File: src/rtl/i8254_count_reader.sv
// Read side of one 8254 counter channel: control-word decode, counter-latch command and byte-wise
// count readback. Optional read-back status support is enabled by defining READBACK_STATUS_EN.
module i8254_count_reader #(
    parameter int unsigned COUNT_W  = 16,
    parameter logic [1:0]  RESET_RW = 2'b11
) (
    input  logic               clk,
    input  logic               rst,
    input  logic               cw_valid,
    input  logic [1:0]         cw_rw,
    input  logic [2:0]         cw_mode,
    input  logic               cw_bcd,
    input  logic               rd_req,
    input  logic [COUNT_W-1:0] count_value,
    input  logic               out_pin,
    input  logic               count_loaded,
`ifdef READBACK_STATUS_EN
    input  logic               rb_status,
`endif
    output logic [7:0]         rd_data,
    output logic               rd_valid,
    output logic               latched
);

    if (COUNT_W != 16) begin : g_count_w_check
        $error("i8254_count_reader: COUNT_W must be 16");
    end

    typedef enum logic {
        ST_FREE    = 1'b0,
        ST_LATCHED = 1'b1
    } state_t;

    state_t       state_q, state_d;
    logic [1:0]   rw_q, rw_d;
    logic [2:0]   mode_q, mode_d;
    logic         bcd_q, bcd_d;
    logic [15:0]  latch_q, latch_d;
    logic         byte_ptr_q, byte_ptr_d;
    logic         null_count_q, null_count_d;
    logic [7:0]   rd_data_q, rd_data_d;
    logic         rd_valid_q, rd_valid_d;

    logic         status_sel_s;
    logic         count_rd_s;
    logic         read_done_s;
    logic [15:0]  src_s;
    logic [7:0]   count_byte_s;
    logic         latch_cmd_s;
    logic         rw_write_s;
    state_t       post_read_state_s;

    assign latch_cmd_s = cw_valid && (cw_rw == 2'b00);
    assign rw_write_s  = cw_valid && (cw_rw != 2'b00);

`ifdef READBACK_STATUS_EN
    logic [7:0] status_q, status_d;
    logic       status_pending_q, status_pending_d;

    assign status_sel_s = status_pending_q;

    // Status snapshot uses the pre-update register values; a pending snapshot blocks new ones.
    always_comb begin
        status_q_d_default: begin
            status_d         = status_q;
            status_pending_d = status_pending_q;
        end
        if (rd_req && status_pending_q) begin
            status_pending_d = 1'b0;
        end else begin
            status_pending_d = status_pending_q;
        end
        if (rb_status && !status_pending_q) begin
            status_d         = {out_pin, null_count_q, rw_q, mode_q, bcd_q};
            status_pending_d = 1'b1;
        end else begin
            status_d         = status_q;
        end
    end

    // Status registers
    always_ff @(posedge clk) begin
        if (!rst) begin
            status_q         <= 8'h00;
            status_pending_q <= 1'b0;
        end else begin
            status_q         <= status_d;
            status_pending_q <= status_pending_d;
        end
    end
`else
    logic unused_s;

    assign status_sel_s = 1'b0;
    assign unused_s     = ^{mode_q, bcd_q, null_count_q, out_pin};
`endif

    // FSM state register
    always_ff @(posedge clk) begin
        if (!rst) begin
            state_q <= ST_FREE;
        end else begin
            state_q <= state_d;
        end
    end

    // FSM next state: a read that completes the latched value frees it before the control word applies
    always_comb begin
        if (read_done_s) begin
            post_read_state_s = ST_FREE;
        end else begin
            post_read_state_s = state_q;
        end
        state_d = post_read_state_s;
        if (latch_cmd_s) begin
            state_d = ST_LATCHED;
        end else if (rw_write_s) begin
            state_d = ST_FREE;
        end else begin
            state_d = post_read_state_s;
        end
    end

    // FSM outputs: read source selection and the byte served for a count read
    always_comb begin
        count_rd_s  = rd_req && !status_sel_s;
        if (state_q == ST_LATCHED) begin
            src_s = latch_q;
        end else begin
            src_s = count_value[15:0];
        end
        case (rw_q)
            2'b01:   count_byte_s = src_s[7:0];
            2'b10:   count_byte_s = src_s[15:8];
            2'b11:   count_byte_s = byte_ptr_q ? src_s[15:8] : src_s[7:0];
            default: count_byte_s = src_s[7:0];
        endcase
        read_done_s = count_rd_s && (state_q == ST_LATCHED)
                      && ((rw_q != 2'b11) || byte_ptr_q);
        latched     = (state_q == ST_LATCHED);
    end

    // Datapath next values: read served first, then the control word and load pulse
    always_comb begin
        rw_d         = rw_q;
        mode_d       = mode_q;
        bcd_d        = bcd_q;
        latch_d      = latch_q;
        byte_ptr_d   = byte_ptr_q;
        null_count_d = null_count_q;
        rd_data_d    = rd_data_q;
        rd_valid_d   = rd_req;

        if (count_rd_s) begin
            rd_data_d = count_byte_s;
            if (rw_q == 2'b11) begin
                byte_ptr_d = ~byte_ptr_q;
            end else begin
                byte_ptr_d = byte_ptr_q;
            end
        end else if (rd_req) begin
`ifdef READBACK_STATUS_EN
            rd_data_d = status_q;
`else
            rd_data_d = rd_data_q;
`endif
        end else begin
            rd_data_d = rd_data_q;
        end

        // First latch wins: a latch command only captures when nothing is held after this read
        if (latch_cmd_s && (post_read_state_s == ST_FREE)) begin
            latch_d = count_value[15:0];
        end else begin
            latch_d = latch_q;
        end

        if (rw_write_s) begin
            rw_d         = cw_rw;
            mode_d       = cw_mode;
            bcd_d        = cw_bcd;
            byte_ptr_d   = 1'b0;
            null_count_d = 1'b1;
        end else if (count_loaded) begin
            null_count_d = 1'b0;
        end else begin
            null_count_d = null_count_q;
        end
    end

    // Datapath registers
    always_ff @(posedge clk) begin
        if (!rst) begin
            rw_q         <= RESET_RW;
            mode_q       <= 3'd0;
            bcd_q        <= 1'b0;
            latch_q      <= 16'h0000;
            byte_ptr_q   <= 1'b0;
            null_count_q <= 1'b1;
            rd_data_q    <= 8'h00;
            rd_valid_q   <= 1'b0;
        end else begin
            rw_q         <= rw_d;
            mode_q       <= mode_d;
            bcd_q        <= bcd_d;
            latch_q      <= latch_d;
            byte_ptr_q   <= byte_ptr_d;
            null_count_q <= null_count_d;
            rd_data_q    <= rd_data_d;
            rd_valid_q   <= rd_valid_d;
        end
    end

    assign rd_data  = rd_data_q;
    assign rd_valid = rd_valid_q;

endmodule

File: config.mk
export PLATFORM = ihp-sg13g2
export DESIGN_NAME = i8254_count_reader
export DESIGN_NICKNAME = d
export VERILOG_FILES = /design/src/rtl/i8254_count_reader.sv
export SDC_FILE = /design/constraint.sdc
export NUM_CORES = 1
export LEC_CHECK = 0
export BUFFER_PORTS_ARGS = -buffer_cell sg13g2_buf_2
export CAP_MARGIN = 5
export CORE_ASPECT_RATIO = 1.25
export CORE_UTILIZATION = 49
export DETAILED_ROUTE_END_ITERATION = 10
export MAX_ROUTING_LAYER = Metal4
export PLACE_DENSITY = 0.77
export SYNTH_ARGS = -nofsm -noshare
export SYNTH_HDL_FRONTEND = slang
export SYNTH_SLANG_ARGS = --single-unit
File: constraint.sdc
create_clock -name clk -period 0.93 [get_ports clk]
set_input_delay 0.186 -clock clk [delete_from_list [all_inputs] [get_ports clk]]
set_output_delay 0.186 -clock clk [all_outputs]
set_load 0.005 [all_outputs]
Yosys cells after proc, flatten, opt, wreduce, memory -nomap -nowiden
Index checks and enable logic that the tools add are counted.
{"block": "op_classes", "n_bitwise": 3, "addsub": 0, "mul": 0, "reduce_logical": 10, "n_div": 0, "shift": 0, "magnitude_cmp": 0, "mux": 6, "n_eq_ne": 3}
{"operator": "$mux 16", "count": 1}
{"operator": "$pmux 8 s2", "count": 1}
{"operator": "$mux 8", "count": 1}
{"operator": "$logic_and 1x1->1", "count": 5}
{"operator": "$eq 2x2->1 const B", "count": 2}
{"operator": "$mux 1", "count": 3}
{"operator": "$not 1->1", "count": 3}
{"operator": "$logic_not 2->1", "count": 1}
{"operator": "$ne 2x2->1 const B", "count": 1}
{"operator": "$reduce_and 2->1", "count": 1}
{"operator": "$reduce_bool 2->1", "count": 1}
{"operator": "$reduce_or 2->1", "count": 1}
{"operator": "$logic_or 1x1->1", "count": 1}
{"block": "totals", "mem_bits_ro": 0, "regBits": 29, "elab_cells": 28, "input_bits": 28, "n_memories": 0, "latch_bits": 0, "out_inout_bits": 10, "ram_bits": 0}

Depth between registers and ports, before layout
Gate-level depths: netlist of run 1.
{"block": "depth", "ltp_word": 6, "depth_mapped": 5, "ltp_nobuf": 4}

Worst setup path before layout of run 1
No wires, ideal clock.
{"block": "synth_timing", "path_type": "register to register", "from": "register byte_ptr_q", "to": "register rd_data_q[1] (netlist: rd_data[1])", "n_path_buf": 1, "setup_ps": 119, "path_stages_with_launch": 6, "period_less_slack_ps": 939, "t_arrival_ps": 820, "slack_ps": -9, "required_ps": 811, "path_cell_list": "dfrbpq_1 nand2b_1 and2_1 buf_4 mux4_1 a21o_1"}
{"block": "synth_via", "elab_chain_len": 2}
{"element": "start, declared", "line": "39", "source": "logic byte_ptr_q, byte_ptr_d;"}
{"element": "start signal, assigned", "line": "207", "source": "byte_ptr_q <= byte_ptr_d;"}
{"element": "$mux 8", "line": "135", "source": "2'b11: count_byte_s = byte_ptr_q ? src_s[15:8] : src_s[7:0];"}
{"element": "$pmux 8 s2", "line": "132", "source": "case (rw_q)"}
{"element": "end signal, assigned", "line": "209", "source": "rd_data_q <= rd_data_d;"}
{"element": "end, declared", "line": "41", "source": "logic [7:0] rd_data_q, rd_data_d;"}
Every way passes these cells.
A chain may end at the register's enable or synchronous reset.

Worst setup path in the final report of run 1
{"block": "layout_timing", "from": "register byte_ptr_q", "to": "register latch_q[2]"}
{"block": "layout_via", "elab_chain_len": 5}
{"element": "$logic_or 1x1->1", "line": "139", "source": "&& ((rw_q != 2'b11) || byte_ptr_q);"}
{"element": "$logic_and 1x1->1", "line": "139"}
{"element": "$mux 1", "line": "109", "source": "if (read_done_s) begin"}
{"element": "$not 1->1", "line": "172", "source": "if (latch_cmd_s && (post_read_state_s == ST_FREE)) begin"}
{"element": "$logic_and 1x1->1", "line": "172"}
{"element": "end signal, assigned", "line": "206", "source": "latch_q <= latch_d;"}
{"element": "end, declared", "line": "38", "source": "logic [15:0] latch_q, latch_d;"}
Every way passes these cells.

==> run metrics, run 1 <==
n_taps=0; Initial Utilization=0.508; crit-path cells=buf_2 -> o21ai_1 -> a21oi_2 -> buf_8 -> mux2_2; Critical Path AT=1.05 ns; WP buf/inv=2; Comb power frac=0.126; Hold WC Path Type=in -> reg; clock power share=0.237; drt first pass iters=4; Mapped Cells=around 140; CP delay by family, top=compound AO/OA/AOI/OAI gates; input/output buffers=31; sequential-to-total area share from yosys stat=0.497; routed wl Metal3=just under 2000 um; Post-DP HPWL=approximately 3800 um; Pwr Total=roughly 2800 uW; Cell Pwr Density=roughly 760 nW/um^2; # setup viols final=15; Yosys cell types=21; Psw=455 uW; design area=3690 um^2; CTS Buffer Depth=2; status=complete, but fails checks; CP endpoint kind=flip-flop; DRC Markers=0; CTS Sinks=29; Sw Ratio=0.163; Util after Layout=0.656; largest stage delay on the critical path=roughly 0.18 ns; Reg area=1420 um^2; Die X=103 um; WL final=around 5000 um; WL Metal4=about 55 um; pins over their fanout limit=0; CP max-delay cell=dfrbpq_1; internal power=2330 uW; crit path max fanout=8; Site Rows=22; CTS buffer count=9; I/O pin count=38; area of the multi-input gates=roughly 1300 um^2; Slew Limit Fails=0; commonest cells after routing, fill and taps aside=42 x and2_1, 34 x buf_2, 29 x tiehi; clock latency on the worst-skew pair=roughly 0.22 ns; most common cell after layout, fill and taps aside=and2_1; Metal2 Wirelength=~3000 um; largest net degree at the start of global routing=9; Max-Cap Viols=0; failing checks=negative setup slack; vias in the first global route=around 1300; initial antenna violation count=0; Seq pwr share=0.637; final setup margin=-0.0172 ns; antenna cells=0; Detail Route Antenna Nets=0; CP Data Required Time=a little over 1 ns; Root Buffer=buf_4; synth warn=1; RSZ-0062 raised after global routing=yes; Iteration-0 DRC Markers=43; Chip Height=between 100 and 150 um; fin crit share=1.02; vias per cell=5.22; critical path class=reg -> reg; Mapped Area=~2900 um^2; via count=1195; drt wl/cell=about 22 um; Net count, final=256; hold slack=0.162 ns; ratio of cells with drive above 1 in the final layout=0.258; final worst path period need=0.947 ns; Layout area overhead=29.1%; placed cell areas=between 3000 and 4000 um^2; TritonCTS clock tree=built; worst slew pin tran=between 0.15 and 0.2 ns; Yosys reg bits=29; Global Route Usage Sum=0.0860; GP Congestion=approximately 0.63; Worst Skew=between 0.004 and 0.005 ns; cts hold-fix bufs=0; first-pass GRT wire length=8060 um; FILL cells=275; peak supply drop=around 14 mV; worst rel slew slack=0.924; htree depth=3; CTS clock-pin slew for the worst setup and hold paths=~0.040 ns; startpoint types=flip-flop; Core ar.=5630 um^2; Leak=between 0.1 and 0.15 uW; Final Hold Fails=0; syn avg cell area=about 20 um^2; DIE AREA=roughly 12000 um^2; f_max=1060 MHz; Congestion Overflow GR=0
[area by class of cell]
type,count,share of cell area
Clock buffer,9,0.0354
Clock inverter,3,0.00442
Inverter,1,0.00147
Multi-Input combinational cell,100,0.358
Sequential cell,29,0.386
Tie cell,29,0.0570
Timing Repair Buffer,58,0.157
[stage by stage]
| step | setup TNS (ns) | setup slack (ns) | instances |
|---|---|---|---|
| 3_5_place_dp | -0.442 | -0.0372 | 207 |
| 6_report | -0.151 | -0.0172 | 229 |
| 2_1_floorplan | 0 | 0.0212 | 169 |
| 5_1_grt | -1.42 | -0.0737 | 229 |
| 4_1_cts | -0.0204 | -0.00927 | 225 |
| 3_3_place_gp | -0.0465 | -0.00771 | 207 |
[flip-flops by register name (all words and copies together) (netlist names)]
signal and flops:
rd_valid 1, latch_q 16, rw_q 2, rd_data 8, byte_ptr_q 1, latched 1
[routing by layer]
metal   up-vias  GRT usage  part of all wire
Metal1      650          -                 -
Metal2      534      0.165              0.59
Metal3       11     0.0913              0.40
Metal4        0          0             0.011
Metal5        -          -                 0
[cell families (layout without fill, tap and decap cells)]
logic type,Yosys count,count (layout),share of synthesized area
AO/OA/AOI/OAI,12,12,0.0501
XOR/XNOR,1,1,0.00508
buffers and inverters,11,71,0.0381
flip-flops,29,29,0.497
multiplexers,24,24,0.212
other,1,29,0.00254
AND/OR/NAND/NOR,63,63,0.195
[worst reg2reg max path, delay by kind of cell, from the launching register on]
kind	cells	stage delay, ns
mux	1	0.14
buf+inv	2	0.20
flops	1	0.18
compound gates	2	0.32
[what timing repair did]
| item | CTS | global route |
|---|---|---|
| resized for setup | 3 | 0 |
| setup buffers | 6 | 4 |
| endpoints found under the setup margin | 21 | 24 |
| pin swaps | 3 | 3 |
[synthesized netlist by cell type, drive strengths merged]
cell | number | area, um^2
nor2b | 8 | 72.6
xor2 | 1 | 14.5
inv | 1 | 5.44
dfrbpq | 29 | 1420
nand3 | 3 | 27.2
nand2 | 6 | 47.2
mux4 | 8 | 305
a21o | 8 | 102
o21ai | 2 | 18.1
and2 | 42 | 381
mux2 | 16 | 301
nand2b | 1 | 9.07
nor2 | 3 | 21.8
a21oi | 2 | 23.6
buf | 10 | 103
tiehi | 1 | 7.26
[path summary, 6_finish.rpt]
path | end | cells past startpoint | startpoint | slack (ns)
max reg2reg | latch_q[2] | 5 | byte_ptr_q | -0.02
max | latch_q[2] | 5 | byte_ptr_q | -0.02
min | latched | 3 | cw_valid | 0.16
min reg2reg | latch_q[11] | 2 | latch_q[11] | 0.39
[power groups by stage]
stage	registers [uW]	logic, uW	clock network (uW)
6_report	1780	351	660
5_1_grt	1780	382	735
4_1_cts	1780	347	678
3_5_place_dp	1790	335	0
3_3_place_gp	1790	328	0
2_1_floorplan	1790	224	0
Note: power is estimated with default switching activity, not from simulation.
==> run 2, diff against run 1 <==
==> constraint.sdc (replaced) <==
create_clock -name clk -period 0.93 [get_ports clk]
set_input_delay 0.0465 -clock clk [delete_from_list [all_inputs] [get_ports clk]]
set_output_delay 0.0465 -clock clk [all_outputs]
set_load 0.005 [all_outputs]
==> run 2 against run 1 <==
- the flow still finishes with violations (negative setup slack)
- fmax about the same
- via count is 1.2% lower
- sequential cell count did not move
- power decreased by 0.25%
- largest power group unchanged
- die area did not move
==> run metrics, run 2 (same netlist as run 1, synthesis figures left out) <==
Die X=slightly above 100 um; WL final=~4800 um; htree depth=3; Hold WC Path Type=in -> reg; fin crit share=1.02; Max-Cap Viols=0; FILL cells=approximately 270; TritonCTS clock tree=built; clock latency on the worst-skew pair=0.22 ns; crit path max fanout=5; Site Rows=22; Global Route Usage Sum=0.0816; CP endpoint kind=flip-flop; design area=between 3000 and 4000 um^2; DRC Markers=0; max FFs per register=16; ratio of cells with drive above 1 in the final layout=0.265; placed cell areas=between 3000 and 4000 um^2; Cell Pwr Density=about 760 nW/um^2; input/output buffers=31; final worst path period need=0.948 ns; # setup viols final=18; Detail Route Antenna Nets=0; Final Hold Fails=0; post-placement cell count=between 200 and 250; first-pass GRT wire length=between 7000 and 8000 um; Most flops, register=latch_q; via count=1181; worst rel slew slack=0.936; Chip Height=approximately 120 um; peak supply drop=about 7.1 mV; Leak=approximately 0.15 uW; n_taps=0; critical path class=reg -> reg; vias per cell=approximately 5.2; drt first pass iters=4; Post-DP HPWL=around 3800 um; DIE AREA=12400 um^2; status=complete, but fails checks; Pwr Total=between 2000 and 3000 uW; Critical Path AT=about 1.1 ns; Iteration-0 DRC Markers=46; pins over their fanout limit=0; Util after Layout=0.647; I/O pin count=38; Finished Layout Cells=~230; Congestion Overflow GR=0; Layout area overhead=27.3%; startpoint types=flip-flop; Worst Skew=0.00381 ns; Core ar.=5630 um^2; antenna cells=0; worst slew pin tran=between 0.15 and 0.2 ns; Initial Utilization=0.508; drt wl/cell=~21 um; largest net degree at the start of global routing=9; vias in the first global route=~1300; CTS buffer count=9; cts hold-fix bufs=0; final setup margin=-0.0175 ns; commonest cells after routing, fill and taps aside=42 x and2_1, 34 x buf_2, 29 x tiehi; CTS Buffer Depth=2; Net count, final=~250; Slew Limit Fails=0; CP Data Required Time=slightly above 1 ns; most common cell after layout, fill and taps aside=and2_1; RSZ-0062 raised after global routing=yes; CTS clock-pin slew for the worst setup and hold paths=about 0.040 ns; Reg2Reg Setup Slack=-0.02 ns; failing checks=negative setup slack; CTS Sinks=29; f_max=1060 MHz; initial antenna violation count=0; Root Buffer=buf_4; GP Congestion=approximately 0.63
==> run 2: path summary, 6_finish.rpt <==
kind                     from           to  cells past startpoint
setup / recovery      rw_q[0]   latch_q[7]                      5
hold / removal       cw_valid      latched                      3
setup reg to reg      rw_q[0]   latch_q[7]                      5
hold reg to reg   latch_q[12]  latch_q[12]                      2
==> run 2: layout make-up <==
cell class	count	area, um^2	share of cell area
inverter	1	5.44	0.00149
timing repair buffer	55	524	0.144
tie	29	210	0.0578
clock inverter	3	16.3	0.00448
multi-input combinational	100	1330	0.365
clock buffer	9	131	0.0359
sequential	29	1430	0.392
==> run 2: routing by layer <==
layer   share of wire  wire (um)  global-route usage  up-vias
Metal3           0.41       1960              0.0855       18
Metal5              0          0                   -        -
Metal4          0.011         53                   0        0
Metal2           0.58       2790               0.158      520
Metal1              -          -                   -      643
==> run 2: per-stage QoR <==
step	setup TNS [ns]	hold slack (ns)	setup slack [ns]
after floorplan	0	0.141	0.0240
after global placement	-0.00790	0.234	-0.00391
after detailed placement	-0.202	0.244	-0.0267
after CTS	-0.104	0.0105	-0.0245
after global routing	-0.969	0.00792	-0.0614
final	-0.153	0.0173	-0.0175
==> run 2: worst max-delay path, cell delays in order (launching register included) <==
cell and delay (ns):
dfrbpq_2 0.20, nand2_2 0.05, o21ai_1 0.16, a21oi_2 0.15, buf_4 0.13, mux2_1 0.14
==> run 2: report_power, final <==
| part | switching [uW] | internal [uW] |
|---|---|---|
| Combinational | 133 | 206 |
| Sequential | 19.6 | 1750 |
| Clock | 303 | 362 |
==> run 2: repair_timing <==
| action | 4_1_cts | 5_1_grt |
|---|---|---|
| pin swaps | 4 | 3 |
| endpoints found under the setup margin | 22 | 24 |
| setup buffers | 5 | 1 |
| gates resized for setup | 3 | 3 |
| cloned | 0 | 0 |
==> run 3, diff against run 2 <==
- CELL_PAD_IN_SITES_DETAIL_PLACEMENT: not set -> 0
- CELL_PAD_IN_SITES_GLOBAL_PLACEMENT: not set -> 2
- CORE_UTILIZATION: 49 -> 34
- PLACE_DENSITY: 0.77 -> not set
- PLACE_DENSITY_LB_ADDON: not set -> 0.1
==> run 3 against run 2 <==
- the run still ends with negative setup slack unresolved
- global-route usage is 1.6 points lower
- combinational power is 2% higher
- count of clock-buffer cells in the layout stayed put
- clock power is 3% higher
- worst hold slack better by 0.015 ns
- register-to-register slack worse by 0.04 ns
- clock skew hardly changed
- sequential share of layout area is 0.28 points lower
- critical endpoint is now latch_q[2]
- largest power group unchanged
==> run metrics, run 3 (same netlist as run 1, synthesis figures left out) <==
Most flops, register=latch_q; Critical Path Source=rw_q[0]; DRC Markers=0; Critical Path AT=~1.1 ns; worst rel slew slack=0.924; n_taps=0; Slew Limit Fails=0; Congestion Overflow GR=0; WL final=approximately 5000 um; Site Rows=26; htree depth=3; Hold WC Path Type=in -> reg; DIE AREA=around 16000 um^2; pre-CTS setup slack=-0.0450 ns; Detail Route Antenna Nets=0; fin crit share=1.06; CTS Sinks=29; drt first pass iters=4; antenna cells=0; Core ar.=around 8000 um^2; Root Buffer=buf_4; RSZ-0062 raised after global routing=yes; Chip Height=around 140 um; Util after Layout=0.457; input/output buffers=31; CTS clock-pin slew for the worst setup and hold paths=~0.04 ns; clock latency on the worst-skew pair=0.23 ns; sum of negative setup slack=-0.669 ns; status=complete, but fails checks; final worst path period need=roughly 1 ns; Final Hold Fails=0; initial antenna violation count=0; Net count, final=250; CP endpoint kind=flip-flop; via count=between 1000 and 1500; # setup viols final=19; first-pass GRT wire length=slightly below 8000 um; CP Data Required Time=around 1.0 ns; TritonCTS clock tree=built; f_max=1020 MHz; vias per cell=just over 5; startpoint types=flip-flop; commonest cells after routing, fill and taps aside=41 x and2_1, 34 x buf_2, 29 x tiehi; Initial Utilization=0.357; Worst setup endpoint=latch_q[2]; Cell Pwr Density=767 nW/um^2; Leak=around 0.29 uW; final setup margin=-0.0547 ns; Iteration-0 DRC Markers=33; CTS buffer count=9; critical path class=reg -> reg; Die X=roughly 120 um; vias in the first global route=1253; I/O pin count=38; CTS Buffer Depth=2; Worst Skew=around 0.0042 ns; worst slew pin tran=0.191 ns; Max-Cap Viols=0; reg2reg start=rw_q[0]; drt wl/cell=22.5 um; peak supply drop=between 6 and 7 mV; failing checks=negative setup slack; Post-DP HPWL=3850 um; GP Congestion=around 0.57; Global Route Usage Sum=0.0656; max FFs per register=16; largest net degree at the start of global routing=9; Layout area overhead=28.1%; Reg2Reg Setup Slack=-0.05 ns; Reg2Reg Depth=5; crit path max fanout=7; ratio of cells with drive above 1 in the final layout=0.265; hold slack=about 0.032 ns; reg-to-reg critical path endpoint=latch_q[2]; pins over their fanout limit=0; most common cell after layout, fill and taps aside=and2_1
[run 3: stage by stage]
stage	instances	power [uW]	cell area (um^2)
4_1_cts	222	2820	3620
2_1_floorplan	169	2010	3070
3_3_place_gp	209	2120	3430
3_5_place_dp	209	2120	3430
5_1_grt	223	2920	3660
6_report	223	2810	3660
[run 3: where the power goes]
group	total (uW)	switching [uW]	internal (uW)
logic	348	131	217
registers	1780	21.7	1750
clock network	685	322	363
[run 3: metal layers]
| metal | GRT usage | vias to the layer above | wire (um) |
|---|---|---|---|
| Metal5 | - | - | 0 |
| Metal4 | 0 | 0 | 9 |
| Metal3 | 0.0769 | 2 | 2240 |
| Metal2 | 0.116 | 484 | 2760 |
| Metal1 | - | 641 | - |
[run 3: worst max-delay path, stage by stage (launching register included)]
cell,delay [ns]
dfrbpq_2,0.21
nand2_2,0.05
o21ai_1,0.16
a21oi_2,0.17
buf_8,0.13
mux2_2,0.14
[run 3: worst min path at each step]
stage	start	end	cells after the start
after detailed placement	cw_valid	latched	3
final	cw_rw[1]	rw_q[1]	3
after floorplan	cw_valid	latched	2
after CTS	cw_valid	latched	3
after global routing	cw_rw[1]	rw_q[1]	3
after global placement	cw_valid	latched	3
[run 3: what timing repair did]
action,in CTS,in global routing
pin swaps,3,0
setup endpoints to repair,23,24
resized for setup,8,2
setup buffers,1,0
hold buffers,0,1
endpoints found under the hold margin,0,1
cloned,0,0
[run 3: area by class of cell]
cell class / count / area (um^2)
Fill cell: 502 / 4360
Sequential cell: 29 / 1420
Multi-Input combinational cell: 100 / 1320
Timing Repair Buffer: 52 / 552
Tie cell: 29 / 210
Clock buffer: 9 / 131
Clock inverter: 3 / 16.3
Inverter: 1 / 5.44
